[src/rtl/imem_loader.sv]
// Boot-time imem loader: parses a count/data/checksum byte stream into 32-bit
// little-endian words, writes them from index 0 and releases the CPU on a clean load.
module imem_loader #(
   parameter int IMEM_DEPTH      = 1024,
   parameter int IMEM_ADDR_WIDTH = 10
) (
   input  logic                       clk,
   input  logic                       reset,
   input  logic                       in_valid,
   output logic                       in_ready,
   input  logic [7:0]                 in_byte,
   output logic                       imem_we,
   output logic [IMEM_ADDR_WIDTH-1:0] imem_waddr,
   output logic [31:0]                imem_wdata,
   output logic                       cpu_reset_b,
   output logic                       done,
   output logic                       error
);

   typedef enum logic [2:0] {HDR_LO, HDR_HI, DATA, CSUM, DONE, ERROR} state_t;

   localparam logic [16:0] DEPTH_L = 17'(IMEM_DEPTH);

   state_t      state;
   logic [15:0] count;
   logic [15:0] word_idx;
   logic [1:0]  byte_idx;
   logic [7:0]  sum;
   logic [23:0] asm_lo;
   logic        ready_q;
   logic        accept;
   logic [15:0] hdr_n;
   logic        hdr_bad;

   // ready_q is the registered state-based ready; reset masks it in the same cycle
   assign in_ready = ready_q & ~reset;
   assign accept   = in_valid & in_ready;
   assign hdr_n    = {in_byte, count[7:0]};
   assign hdr_bad  = (hdr_n == 16'd0) || ({1'b0, hdr_n} > DEPTH_L);

   always_ff @(posedge clk) begin
      if (reset) begin
         state       <= HDR_LO;
         count       <= '0;
         word_idx    <= '0;
         byte_idx    <= '0;
         sum         <= '0;
         asm_lo      <= '0;
         ready_q     <= 1'b1;
         imem_we     <= 1'b0;
         imem_waddr  <= '0;
         imem_wdata  <= '0;
         cpu_reset_b <= 1'b0;
         done        <= 1'b0;
         error       <= 1'b0;
      end else begin
         imem_we <= 1'b0;
         if (accept) begin
            unique case (state)
               HDR_LO: begin
                  count[7:0] <= in_byte;
                  state      <= HDR_HI;
               end
               HDR_HI: begin
                  count[15:8] <= in_byte;
                  byte_idx    <= '0;
                  word_idx    <= '0;
                  sum         <= '0;
                  if (hdr_bad) begin
                     state   <= ERROR;
                     error   <= 1'b1;
                     ready_q <= 1'b0;
                  end else begin
                     state <= DATA;
                  end
               end
               DATA: begin
                  sum      <= sum + in_byte;
                  byte_idx <= byte_idx + 2'd1;
                  case (byte_idx)
                     2'd0: asm_lo[7:0]   <= in_byte;
                     2'd1: asm_lo[15:8]  <= in_byte;
                     2'd2: asm_lo[23:16] <= in_byte;
                     default: begin
                        // top byte goes straight to the write port, no extra stage
                        imem_we    <= 1'b1;
                        imem_waddr <= word_idx[IMEM_ADDR_WIDTH-1:0];
                        imem_wdata <= {in_byte, asm_lo};
                        word_idx   <= word_idx + 16'd1;
                        if (word_idx == count - 16'd1) state <= CSUM;
                     end
                  endcase
               end
               CSUM: begin
                  ready_q <= 1'b0;
                  if (in_byte == sum) begin
                     state       <= DONE;
                     done        <= 1'b1;
                     cpu_reset_b <= 1'b1;
                  end else begin
                     state <= ERROR;
                     error <= 1'b1;
                  end
               end
               default: ;
            endcase
         end
      end
   end

endmodule

[config.mk]
export PLATFORM = asap7
export DESIGN_NAME = imem_loader
export DESIGN_NICKNAME = d
export VERILOG_FILES = /design/src/rtl/imem_loader.sv
export SDC_FILE = /design/constraint.sdc
export NUM_CORES = 1
export LEC_CHECK = 0
export BUFFER_PORTS_ARGS = -buffer_cell BUFx2_ASAP7_75t_R
export CELL_PAD_IN_SITES_DETAIL_PLACEMENT = 0
export CELL_PAD_IN_SITES_GLOBAL_PLACEMENT = 1
export CORE_MARGIN = 1.5
export CORE_UTILIZATION = 35
export CORNER = BC
export DETAILED_ROUTE_END_ITERATION = 6
export HOLD_SLACK_MARGIN = 6.0
export PLACE_DENSITY = 0.74
export SYNTH_ARGS = -nofsm -noshare
export SYNTH_HDL_FRONTEND = slang
export SYNTH_SLANG_ARGS = --single-unit
[constraint.sdc]
# times in ps, capacitances in fF
create_clock -name clk -period 345 [get_ports clk]
set_input_delay 69 -clock clk [delete_from_list [all_inputs] [get_ports clk]]
set_output_delay 69 -clock clk [all_outputs]
set_load 3 [all_outputs]
# After elaboration in Yosys (flattened, before gate mapping)
# Cells that the tools add are included.
dict set report totals {
  ff_bits 115
}
dict set report classes {
  n_addsub 4
  magnitude_cmp 1
  eq_ne 11
  muxes 15
  bitwise 6
  reduce_logical 21
}
# cell count
set op_table {}
lappend op_table {{case mux 16 bit (2 select lines)} 1}
lappend op_table {{AND reduction 3 bit} 7}
lappend op_table {{adder 16 x 1 -> 16 bit, second input constant} 1}
lappend op_table {{equality test 16 bit} 1}
lappend op_table {{greater-than comparator 16 x 11 -> 1 bit, second input constant} 1}
lappend op_table {{logical NOT 16 bit} 1}
lappend op_table {{2-to-1 mux 16 bit} 1}
lappend op_table {{case mux 8 bit (2 select lines)} 1}
lappend op_table {{subtractor 16 x 1 -> 16 bit, second input constant} 1}
lappend op_table {{case mux 3 bit (4 select lines)} 1}
lappend op_table {{2-to-1 mux 3 bit} 3}
lappend op_table {{adder 8 bit} 1}
lappend op_table {{equality test 8 bit} 1}
lappend op_table {{inequality test 2 bit, second input constant} 4}
lappend op_table {{AND reduction 4 bit} 2}
lappend op_table {{equality test 3 x 2 -> 1 bit, second input constant} 2}
lappend op_table {{AND reduction 2 bit} 3}
lappend op_table {{OR reduction 3 bit} 2}
lappend op_table {{2-to-1 mux 1 bit} 5}
lappend op_table {{NOT 1 bit} 4}
lappend op_table {{case mux 1 bit (2 select lines)} 2}
lappend op_table {{case mux 2 bit (2 select lines)} 1}
lappend op_table {{nonzero test 2 bit} 2}
lappend op_table {{nonzero test 4 bit} 1}
lappend op_table {{8 further kinds} 9}

# Longest topological paths before layout
# Gate-level depths: netlist of the first run.
dict set report depth {
  word_depth 5
  ltp_mapped 14
  mapped_depth_nobuf 13
}

# Least setup slack after synthesis of the first run
# No wires, ideal clock.
dict set report synth_timing {
  path_type {input to register}
  from {input in_byte[0]}
  to {register sum[7]}
  setup_time_ps 15.1
  arrival_ps 309.3
  t_required_ps 329.9
  path_slack_ps 20.7
  path_stages 14
  n_path_buf 1
  path_cell_list {BUFx2 INVx1 OA31x2 OA31x2 MAJx2 OA21x2 AOI21x1 FAx1 INVx1 FAx1 XNOR2x2 OA21x2 NOR2x1 OA21x2}
}
dict set report synth_between {
  elab_chain_len 2
}
# item line
set synth_rtl {}
lappend synth_rtl {{from (decl)} 11} ;# input logic [7:0] in_byte,
lappend synth_rtl {{adder 8 bit} 78} ;# sum <= sum + in_byte;
lappend synth_rtl {{case mux 8 bit (2 select lines)} 59} ;# unique case (state)
lappend synth_rtl {{to (signal assigned)} 78}
lappend synth_rtl {{to (decl)} 28} ;# logic [7:0] sum;
# No other way between the ends.
# A chain may end at the register's enable or synchronous reset.

# Worst setup path after layout of the first run
dict set report layout_timing {
  from {register sum[1]}
  to {register sum[7]}
}
dict set report layout_between {
  elab_chain_len 2
}
# item line
set layout_rtl {}
lappend layout_rtl {{adder 8 bit} 78}
lappend layout_rtl {{case mux 8 bit (2 select lines)} 59}
# No other way between the ends.

==> impl_metrics.csv, run 1 <==
group,metric,value,unit
run_status,outcome,"completed",
synth,synth.distinct_cells,38,
synth,syn_area,81.23,µm²
routing,wl_m2,673,µm
cts,ctsHoldBuffers,0,
timing,post-route-min-period,284.5,ps
die,fp.dieW,18.23,µm
synth,synth_area_leader_cell,"DFFHQNx1",
synth,yosys.cell_count.top_type,"DFFHQNx1",
cts,cts_sinks,115,
pwr,power_per_cell_area,13310,nW/µm²
place,dp_hpwl,1107,µm
routing,m4_length,101,µm
pwr,p_seq_share,42.7,%
synth,synth_seq_cells,115,
synth,synth.area.top_cells,"DFFHQNx1 (41%), OA211x2 (12%), NAND2x1 (9.4%), XNOR2x2 (5.7%), INVx1 (3.9%)",
synth,syn-instance-count,610,
die,rows,55,
routing,ant_nets,0,
cts,numCtsBuffers,17,
routing,drt-initial-drc-count,123,
cts,path_clk_slew,11,ps
run,drv_cap,0,
timing,worstMarginPinSlew,105.0,ps
cts,insertion_delay,62,ps
timing,finalMaxSlewViolations,0,
global_route,gr-total-overflow,0,
pwr,ir_worst_vdd,4.109,mV
synth,synth_flop_cell,"DFFHQNx1",
place,port_buffers,57,
final_layout,syn_to_final_growth,12.33,%
routing,finalWirelength,1557,µm
cts,ctsResizeCount,0,
timing,clock.fmax,3515,MHz
synth,async_flop_share,0,%
routing,vias_per_cell,6.851,
routing,dr.pass1.iters,4,
die,num_io_pins,58,
cts,cts.path.max_buffers,2,
global_route,grt_max_degree,44,
pwr,total_power,1215,µW
critical_path,critPathLaunchType,"flop",
timing,finalHoldViolCount,0,
synth,syn_nets,624,
die,die_area,332.4,µm²
hold_path,hold_path.class,"in -> reg",
global_route,grt_pass1_wl,2482,µm
critical_path,required,396,ps
pwr,switching_share,22.76,%
timing,setup_viol,0,
global_route,grt_usage,5.871,%
timing,setup_tns,0,ps
timing,min_period_over_period,82.47,%
cts,cts_tree,"built",
synth,synth.top_cell.area_share,41.29,%
critical_path,end_kind,"flop",
final_layout,diodes,0,
pwr,p_int,938.3,µW
final_layout,nets,665,
die,die_h,18.23,µm
critical_path,crit_fanout,5,
cts,root_buffer,"BUFx4",
pwr,p_comb_share,8.3,%
routing,vias,5303,
final_layout,drive_gt1_share,43.67,%
timing,clock_skew,3.557,ps
routing,route.detailed.drc,0,
synth,yosysSeqAreaShare,41.29,%
pwr,clkPwrFrac,48.9,%
cts,htreeDepth,4,
synth,yosys_warnings,1,
pwr,switching_power,276.5,µW
critical_path,cp.arrival,336,ps
place,gp_congestion,0.5456,
timing,slew_headroom,67.20,%
synth,yosys-top-cells-count,"DFFHQNx1 (115), NAND2x1 (87), OA211x2 (85)",
global_route,grt_pass1_vias,4905,
pwr,p_leak,0.06308,µW
die,start_util,36.05,%
critical_path,path_class,"reg -> reg",
timing,grt_setup_unrepaired,"false",
routing,wl_m3,732,µm
cts,cts_setup_buffers,0,
die,core-area,225.3,µm²
routing,post_drt_wl_per_cell,2.012,µm
synth,syn_area_per_cell,0.1332,µm²
-- path summary, 6_finish.rpt --
check             cells past startpoint  slack [ps]  endpoint    from
setup / recovery                     12          60    sum[7]  sum[1]
hold / removal                        3          35  state[2]   reset
setup reg to reg                     12          60    sum[7]  sum[1]
hold reg to reg                       2          47      done    done
-- state kept, by name (all words and copies together), names as in the netlist --
signal	flops
error	1
ready_q	1
done	1
imem_wdata	32
sum	8
byte_idx	2
imem_waddr	10
state	3
count	16
asm_lo	24
word_idx	16
imem_we	1
-- cell usage in the layout (no fill, tap or decap), drive strengths merged, types with 4 or more instances in the layout --
| master | count |
|---|---|
| OR2 | 20 |
| NOR2 | 15 |
| OR4 | 11 |
| INV | 79 |
| XOR2 | 10 |
| AND3 | 18 |
| AND4 | 7 |
| DFFHQN | 115 |
| AO21 | 4 |
| OA211 | 85 |
| AOI21 | 5 |
| BUF | 94 |
| NAND2 | 87 |
| XNOR2 | 30 |
| AND2 | 18 |
| OA21 | 20 |
| OR3 | 19 |
-- worst max-delay path: stages, from the launching register on --
cell	delay (ps)
DFFHQNx1	56
OA31x2	28
OA31x2	21
MAJx2	22
OA21x2	18
AOI21x1	8
FAx1	18
INVx1	12
FAx1	20
XNOR2x2	30
OA21x2	18
NOR2x1	7
OA21x2	16
-- per-layer routing --
layer,share of wire [%],vias to the layer above,track usage (%)
M1,-,2117,-
M6,0,0,0
M5,3.2,0,1.994
M3,47,238,11.42
M2,43,2893,13.59
M4,6.5,55,1.698
M7,0,-,0
-- power groups by stage --
stage               clock, µW  combinational (µW)  sequential [µW]
detailed placement          0                 101              534
global placement            0                99.9              534
CTS                       599                 101              519
finish                    595                 101              519
floorplan                   0                91.9              531
global route              617                 105              519
-- area by class of cell --
cell class / instances / area [µm²]
inverters: 73 / 3.208
well taps: 110 / 3.208
flip-flops and latches: 115 / 33.53
clock buffers: 26 / 4.680
repair buffers: 68 / 5.234
fillers: 1086 / 134.1
clock inverters: 6 / 0.4666
multi-input cells: 376 / 40.91
-- kinds of logic after synthesis --
family | share of synthesized area [%]
simple gates | 22.99
fa+ha+maj | 0.9155
xor+xnor | 7.916
buf+inv | 8.347
flops | 41.29
compound gates | 18.54
-- through the flow --
step	util, %	area, µm²	hold slack (ps)	std cells	setup slack, ps
after floorplan	-	81.23	44.63	610	20.68
after detailed placement	38.21	86.09	46.42	742	20.32
after CTS	40.49	91.24	33.31	774	62.07
final	40.49	91.24	34.68	774	60.48
after global routing	40.49	91.24	33.40	774	52.72
after global placement	38.21	86.09	46.71	742	23.18
(Power assumes the default switching activity.)
==> run 2: changes to the inputs <==
==> constraint.sdc (replaced) <==
# times in ps, capacitances in fF
create_clock -name clk -period 275 [get_ports clk]
set_input_delay 55 -clock clk [delete_from_list [all_inputs] [get_ports clk]]
set_output_delay 55 -clock clk [all_outputs]
set_load 3 [all_outputs]
==> impl_metrics.csv, run 2 (synthesis results as in run 1) <==
group,metric,value,unit
run_status,outcome,"completed",
routing,m4_length,126,µm
pwr,ir_worst_vdd,4.846,mV
cts,cts.path.max_buffers,2,
timing,setup_tns,0,ps
final_layout,multi_input_area,40.91,µm²
final_layout,final_common_cell,"DFFHQNx1",
critical_path,path_depth,12,
timing,post-route-min-period,265.4,ps
die,die_area,332.4,µm²
global_route,grt_pass1_wl,2531,µm
place,dp_hpwl,1166,µm
pwr,p_leak,0.06812,µW
routing,dr.pass1.iters,4,
critical_path,critPathMaxStageDelay,43,ps
die,num_io_pins,58,
routing,finalWirelength,1606,µm
final_layout,final_cell_mix,"DFFHQNx1 (115), NAND2x1 (87), OA211x2 (85), INVx1 (70), BUFx2 (58)",
die,fp.dieW,18.23,µm
timing,clock_skew,6.401,ps
critical_path,crit_fanout,3,
routing,ant_nets,0,
place,dp_cells,778,
final_layout,nets,701,
final_layout,syn_to_final_growth,16.82,%
die,die_h,18.23,µm
routing,top_layer,"M5",
timing,setup_viol,0,
critical_path,required,327,ps
timing,worstMarginPinSlew,97.22,ps
cts,ctsResizeCount,0,
final_layout,drive_gt1_share,46.78,%
critical_path,path_class,"reg -> reg",
routing,vias,5506,
critical_path,end_kind,"flop",
global_route,grt_usage,6.010,%
global_route,grt_pass1_vias,4993,
final_layout,n_fill_cell,1080,
timing,slew_headroom,69.62,%
cts,cts_setup_buffers,0,
final_layout,regMostFlops,"imem_wdata",
final_layout,seq_area,33.53,µm²
cts,ctsHoldBuffers,0,
cts,root_buffer,"BUFx4",
critical_path,crit_path_frequent_cell,"OA21x2",
place,gp_congestion,0.5443,
timing,finalHoldViolCount,0,
cts,numCtsBuffers,17,
die,rows,55,
routing,drt-initial-drc-count,67,
die,start_util,36.05,%
critical_path,rr_worst_depth,12,
pwr,power_per_cell_area,16650,nW/µm²
final_layout,final_cells,809,
timing,clock.fmax,3768,MHz
routing,route.detailed.drc,0,
routing,wl_m2,647,µm
routing,vias_per_cell,6.806,
cts,cts_sinks,115,
critical_path,crit_path_top_delay_cell,"DFFHQNx1",
final_layout,largest_reg_flops,32,
cts,insertion_delay,64,ps
routing,post_drt_wl_per_cell,1.985,µm
cts,cts_tree,"built",
critical_path,critPathLaunchType,"flop",
die,core-area,225.3,µm²
final_layout,reg_top3,"imem_wdata: 32 flops, asm_lo: 24 flops",
critical_path,path_cells,"OA31x2, OA31x2, MAJx2, OA21x2, AOI21x1, FAx1, INVx1, FAx1, XNOR2x2, OA21x2, NOR2x1, OA21x2",
critical_path,crit_buf_inv,1,
final_layout,diodes,0,
hold_path,whs_path_depth,3,
hold_path,hold_path.class,"in -> reg",
place,port_buffers,57,
timing,grt_setup_unrepaired,"false",
critical_path,path_delay_family,"compound AO/OA/AOI/OAI gates",
cts,htreeDepth,4,
global_route,grt_max_degree,31,
routing,wl_m3,784,µm
timing,finalMaxSlewViolations,0,
critical_path,cp.arrival,317,ps
run,drv_cap,0,
final_layout,post-route-util,42.11,%
timing,min_period_over_period,96.50,%
cts,path_clk_slew,11,ps
global_route,gr-total-overflow,0,
## run 2: changes by cell type in the layout (fill, tap and decap cells not counted), sizes merged
cell,delta
INV,-1
BUF,+36
## run 2: per-layer routing
layer,up-vias,global-route usage [%]
M7,-,0
M6,0,0
M5,0,2.031
M4,52,1.864
M3,225,11.91
M2,3042,13.54
M1,2187,-
## run 2: layout make-up
class	count	area share [%]
multi-input combinational	376	43.12
sequential	115	35.34
timing repair buffer	104	8.958
clock buffer	26	5.317
inverter	73	3.473
tap	110	3.380
clock inverter	5	0.4149
## run 2: worst paths after layout
check	start	endpoint	slack [ps]
worst max-delay path	sum[0]	sum[7]	10
worst min-delay path	reset	word_idx[0]	21
worst max register to register	sum[0]	sum[7]	10
worst min register to register	ready_q	ready_q	47
## run 2: report_power, final
group	internal, µW	total (µW)	switching [µW]
Combinational	74.5	143	68.7
Sequential	641	647	5.89
Clock	514	790	276
Total	1230	1580	350
## run 2: metrics by stage
step	total power, µW	setup WS, ps	hold slack (ps)	instance area (µm²)
after floorplan	783.4	-16.93	44.63	81.58
after global placement	807.4	-25.26	46.66	89.45
after detailed placement	808.6	-26.26	46.84	89.45
after CTS	1586	10.90	20.17	94.89
after global routing	1615	1.819	19.77	94.89
final	1580	9.621	21.06	94.89
## run 2: tightest hold or removal path, cell delays in order
cell and delay (ps):
BUFx2 12, BUFx3 18, AOI211x1 9
==> run 3: changes to the inputs <==
--- a/config.mk
+++ b/config.mk
@@ -11,6 +11,7 @@
 export CORE_MARGIN = 1.5
 export CORE_UTILIZATION = 35
 export CORNER = BC
+export CTS_BUF_LIST = BUFx4_ASAP7_75t_R
 export DETAILED_ROUTE_END_ITERATION = 6
 export HOLD_SLACK_MARGIN = 6.0
 export PLACE_DENSITY = 0.74
==> impl_metrics.csv, run 3 (synthesis results as in run 1) <==
group,metric,value,unit
place,port_buffers,57,
final_layout,regMostFlops,"imem_wdata",
routing,drt-initial-drc-count,96,
die,die_area,332.4,µm²
final_layout,reg_top3,"imem_wdata: 32 flops, asm_lo: 24 flops",
routing,finalWirelength,1594,µm
timing,hold_ws,26.19,ps
hold_path,hold_path.class,"in -> reg",
global_route,grt_pass1_vias,4972,
timing,setup_viol,0,
critical_path,crit_fanout,3,
critical_path,critPathLaunchType,"flop",
cts,numCtsBuffers,17,
final_layout,design_area,92.17,µm²
critical_path,critPathMaxStageDelay,44,ps
cts,cts_tree,"built",
cts,htreeDepth,4,
critical_path,path_class,"reg -> reg",
pwr,p_leak,0.06505,µW
cts,cts_sinks,115,
cts,insertion_delay,54,ps
die,start_util,36.05,%
critical_path,crit_path_frequent_cell,"OA21x2",
routing,vias_per_cell,6.737,
routing,dr.pass1.iters,4,
critical_path,path_cells,"OA31x2, OA31x2, MAJx2, OA21x2, AOI21x1, FAx1, INVx1, FAx1, XNOR2x2, OA21x2, NOR2x1, OA21x2",
pwr,power_per_cell_area,13140,nW/µm²
place,dpl-instance-area,89.45,µm²
run,drv_cap,0,
critical_path,crit_path_top_delay_cell,"DFFHQNx1",
global_route,grt_pass1_wl,2514,µm
final_layout,drive_gt1_share,46.78,%
timing,min_period_over_period,96.30,%
die,num_io_pins,58,
pwr,ir_worst_vdd,3.434,mV
die,fp.dieW,18.23,µm
timing,clock_skew,3.610,ps
critical_path,required,321,ps
final_layout,diodes,0,
timing,grt_setup_unrepaired,"false",
die,rows,55,
critical_path,cp.arrival,311,ps
routing,ant_nets,0,
cts,ctsResizeCount,0,
global_route,gr-total-overflow,0,
critical_path,crit_buf_inv,1,
timing,slew_headroom,69.57,%
place,gp_congestion,0.5443,
cts,cts.path.max_buffers,2,
routing,post_drt_wl_per_cell,1.970,µm
routing,route.detailed.drc,0,
final_layout,syn_to_final_growth,13.48,%
timing,worstMarginPinSlew,97.38,ps
final_layout,final_cell_mix,"DFFHQNx1 (115), NAND2x1 (87), OA211x2 (85), INVx1 (70), BUFx2 (57)",
final_layout,final_common_cell,"DFFHQNx1",
die,core-area,225.3,µm²
die,die_h,18.23,µm
cts,path_clk_slew,16,ps
timing,clock.fmax,3776,MHz
timing,post-route-min-period,264.8,ps
critical_path,end_kind,"flop",
timing,finalMaxSlewViolations,0,
global_route,grt_max_degree,31,
run_status,outcome,"completed",
cts,root_buffer,"BUFx4",
cts,cts_setup_buffers,0,
global_route,grt_usage,5.970,%
cts,ctsHoldBuffers,0,
critical_path,path_delay_family,"compound AO/OA/AOI/OAI gates",
timing,finalHoldViolCount,0,
final_layout,largest_reg_flops,32,
routing,vias,5450,
place,dp_hpwl,1166,µm
final_layout,nets,701,
-- run 3: changes by cell type in the layout (fill, tap and decap cells not counted) --
cell / previous run / this run
BUFx24: 1 / 0
BUFx2: 58 / 57
BUFx4f: 4 / 0
BUFx12: 3 / 0
INVx2: 1 / 8
INVx4: 0 / 1
BUFx10: 16 / 0
BUFx4: 1 / 18
-- run 3: path summary, 6_finish.rpt --
kind / start / endpoint / slack, ps / cells past startpoint
hold / removal: reset / state[2] / 26 / 3
hold reg to reg: ready_q / ready_q / 47 / 2
setup reg to reg: sum[0] / sum[7] / 10 / 12
setup / recovery: sum[0] / sum[7] / 10 / 12
-- run 3: layout make-up --
type                            count  area (µm²)
Fill cell                        1084       133.2
Multi-Input combinational cell    376       40.91
Sequential cell                   115       33.53
Timing Repair Buffer              104       8.500
Inverter                           73       3.295
Tap cell                          110       3.208
Clock buffer                       18       1.837
Clock inverter                     13      0.8894
-- run 3: stage by stage --
step,TNS [ps],std cells,util [%],power (µW),setup slack [ps]
CTS,0,809,40.91,1217,10.96
global route,0,809,40.91,1242,0.8112
finish,0,809,40.91,1211,10.17
detailed placement,-31.49,778,39.70,808.6,-26.26
floorplan,-24.16,610,-,783.4,-16.93
global placement,-30.98,778,39.70,807.4,-25.26
-- run 3: report_power, final --
group,internal [µW],switching (µW),total [µW]
Combinational,74.5,68.6,143
Clock,175,250,425
Sequential,637,5.86,643
-- run 3: routing by layer --
metal	track usage (%)	wire length, µm
M2	13.43	650
M3	11.77	770
M4	2.043	125
M5	1.933	48
M6	0	0
M7	0	0
-- run 3: worst reg2reg max path: stages (launching register included) --
cell	delay [ps]
DFFHQNx1	44
OA31x2	24
OA31x2	20
MAJx2	19
OA21x2	16
AOI21x1	9
FAx1	19
INVx1	14
FAx1	20
XNOR2x2	31
OA21x2	18
NOR2x1	7
OA21x2	16
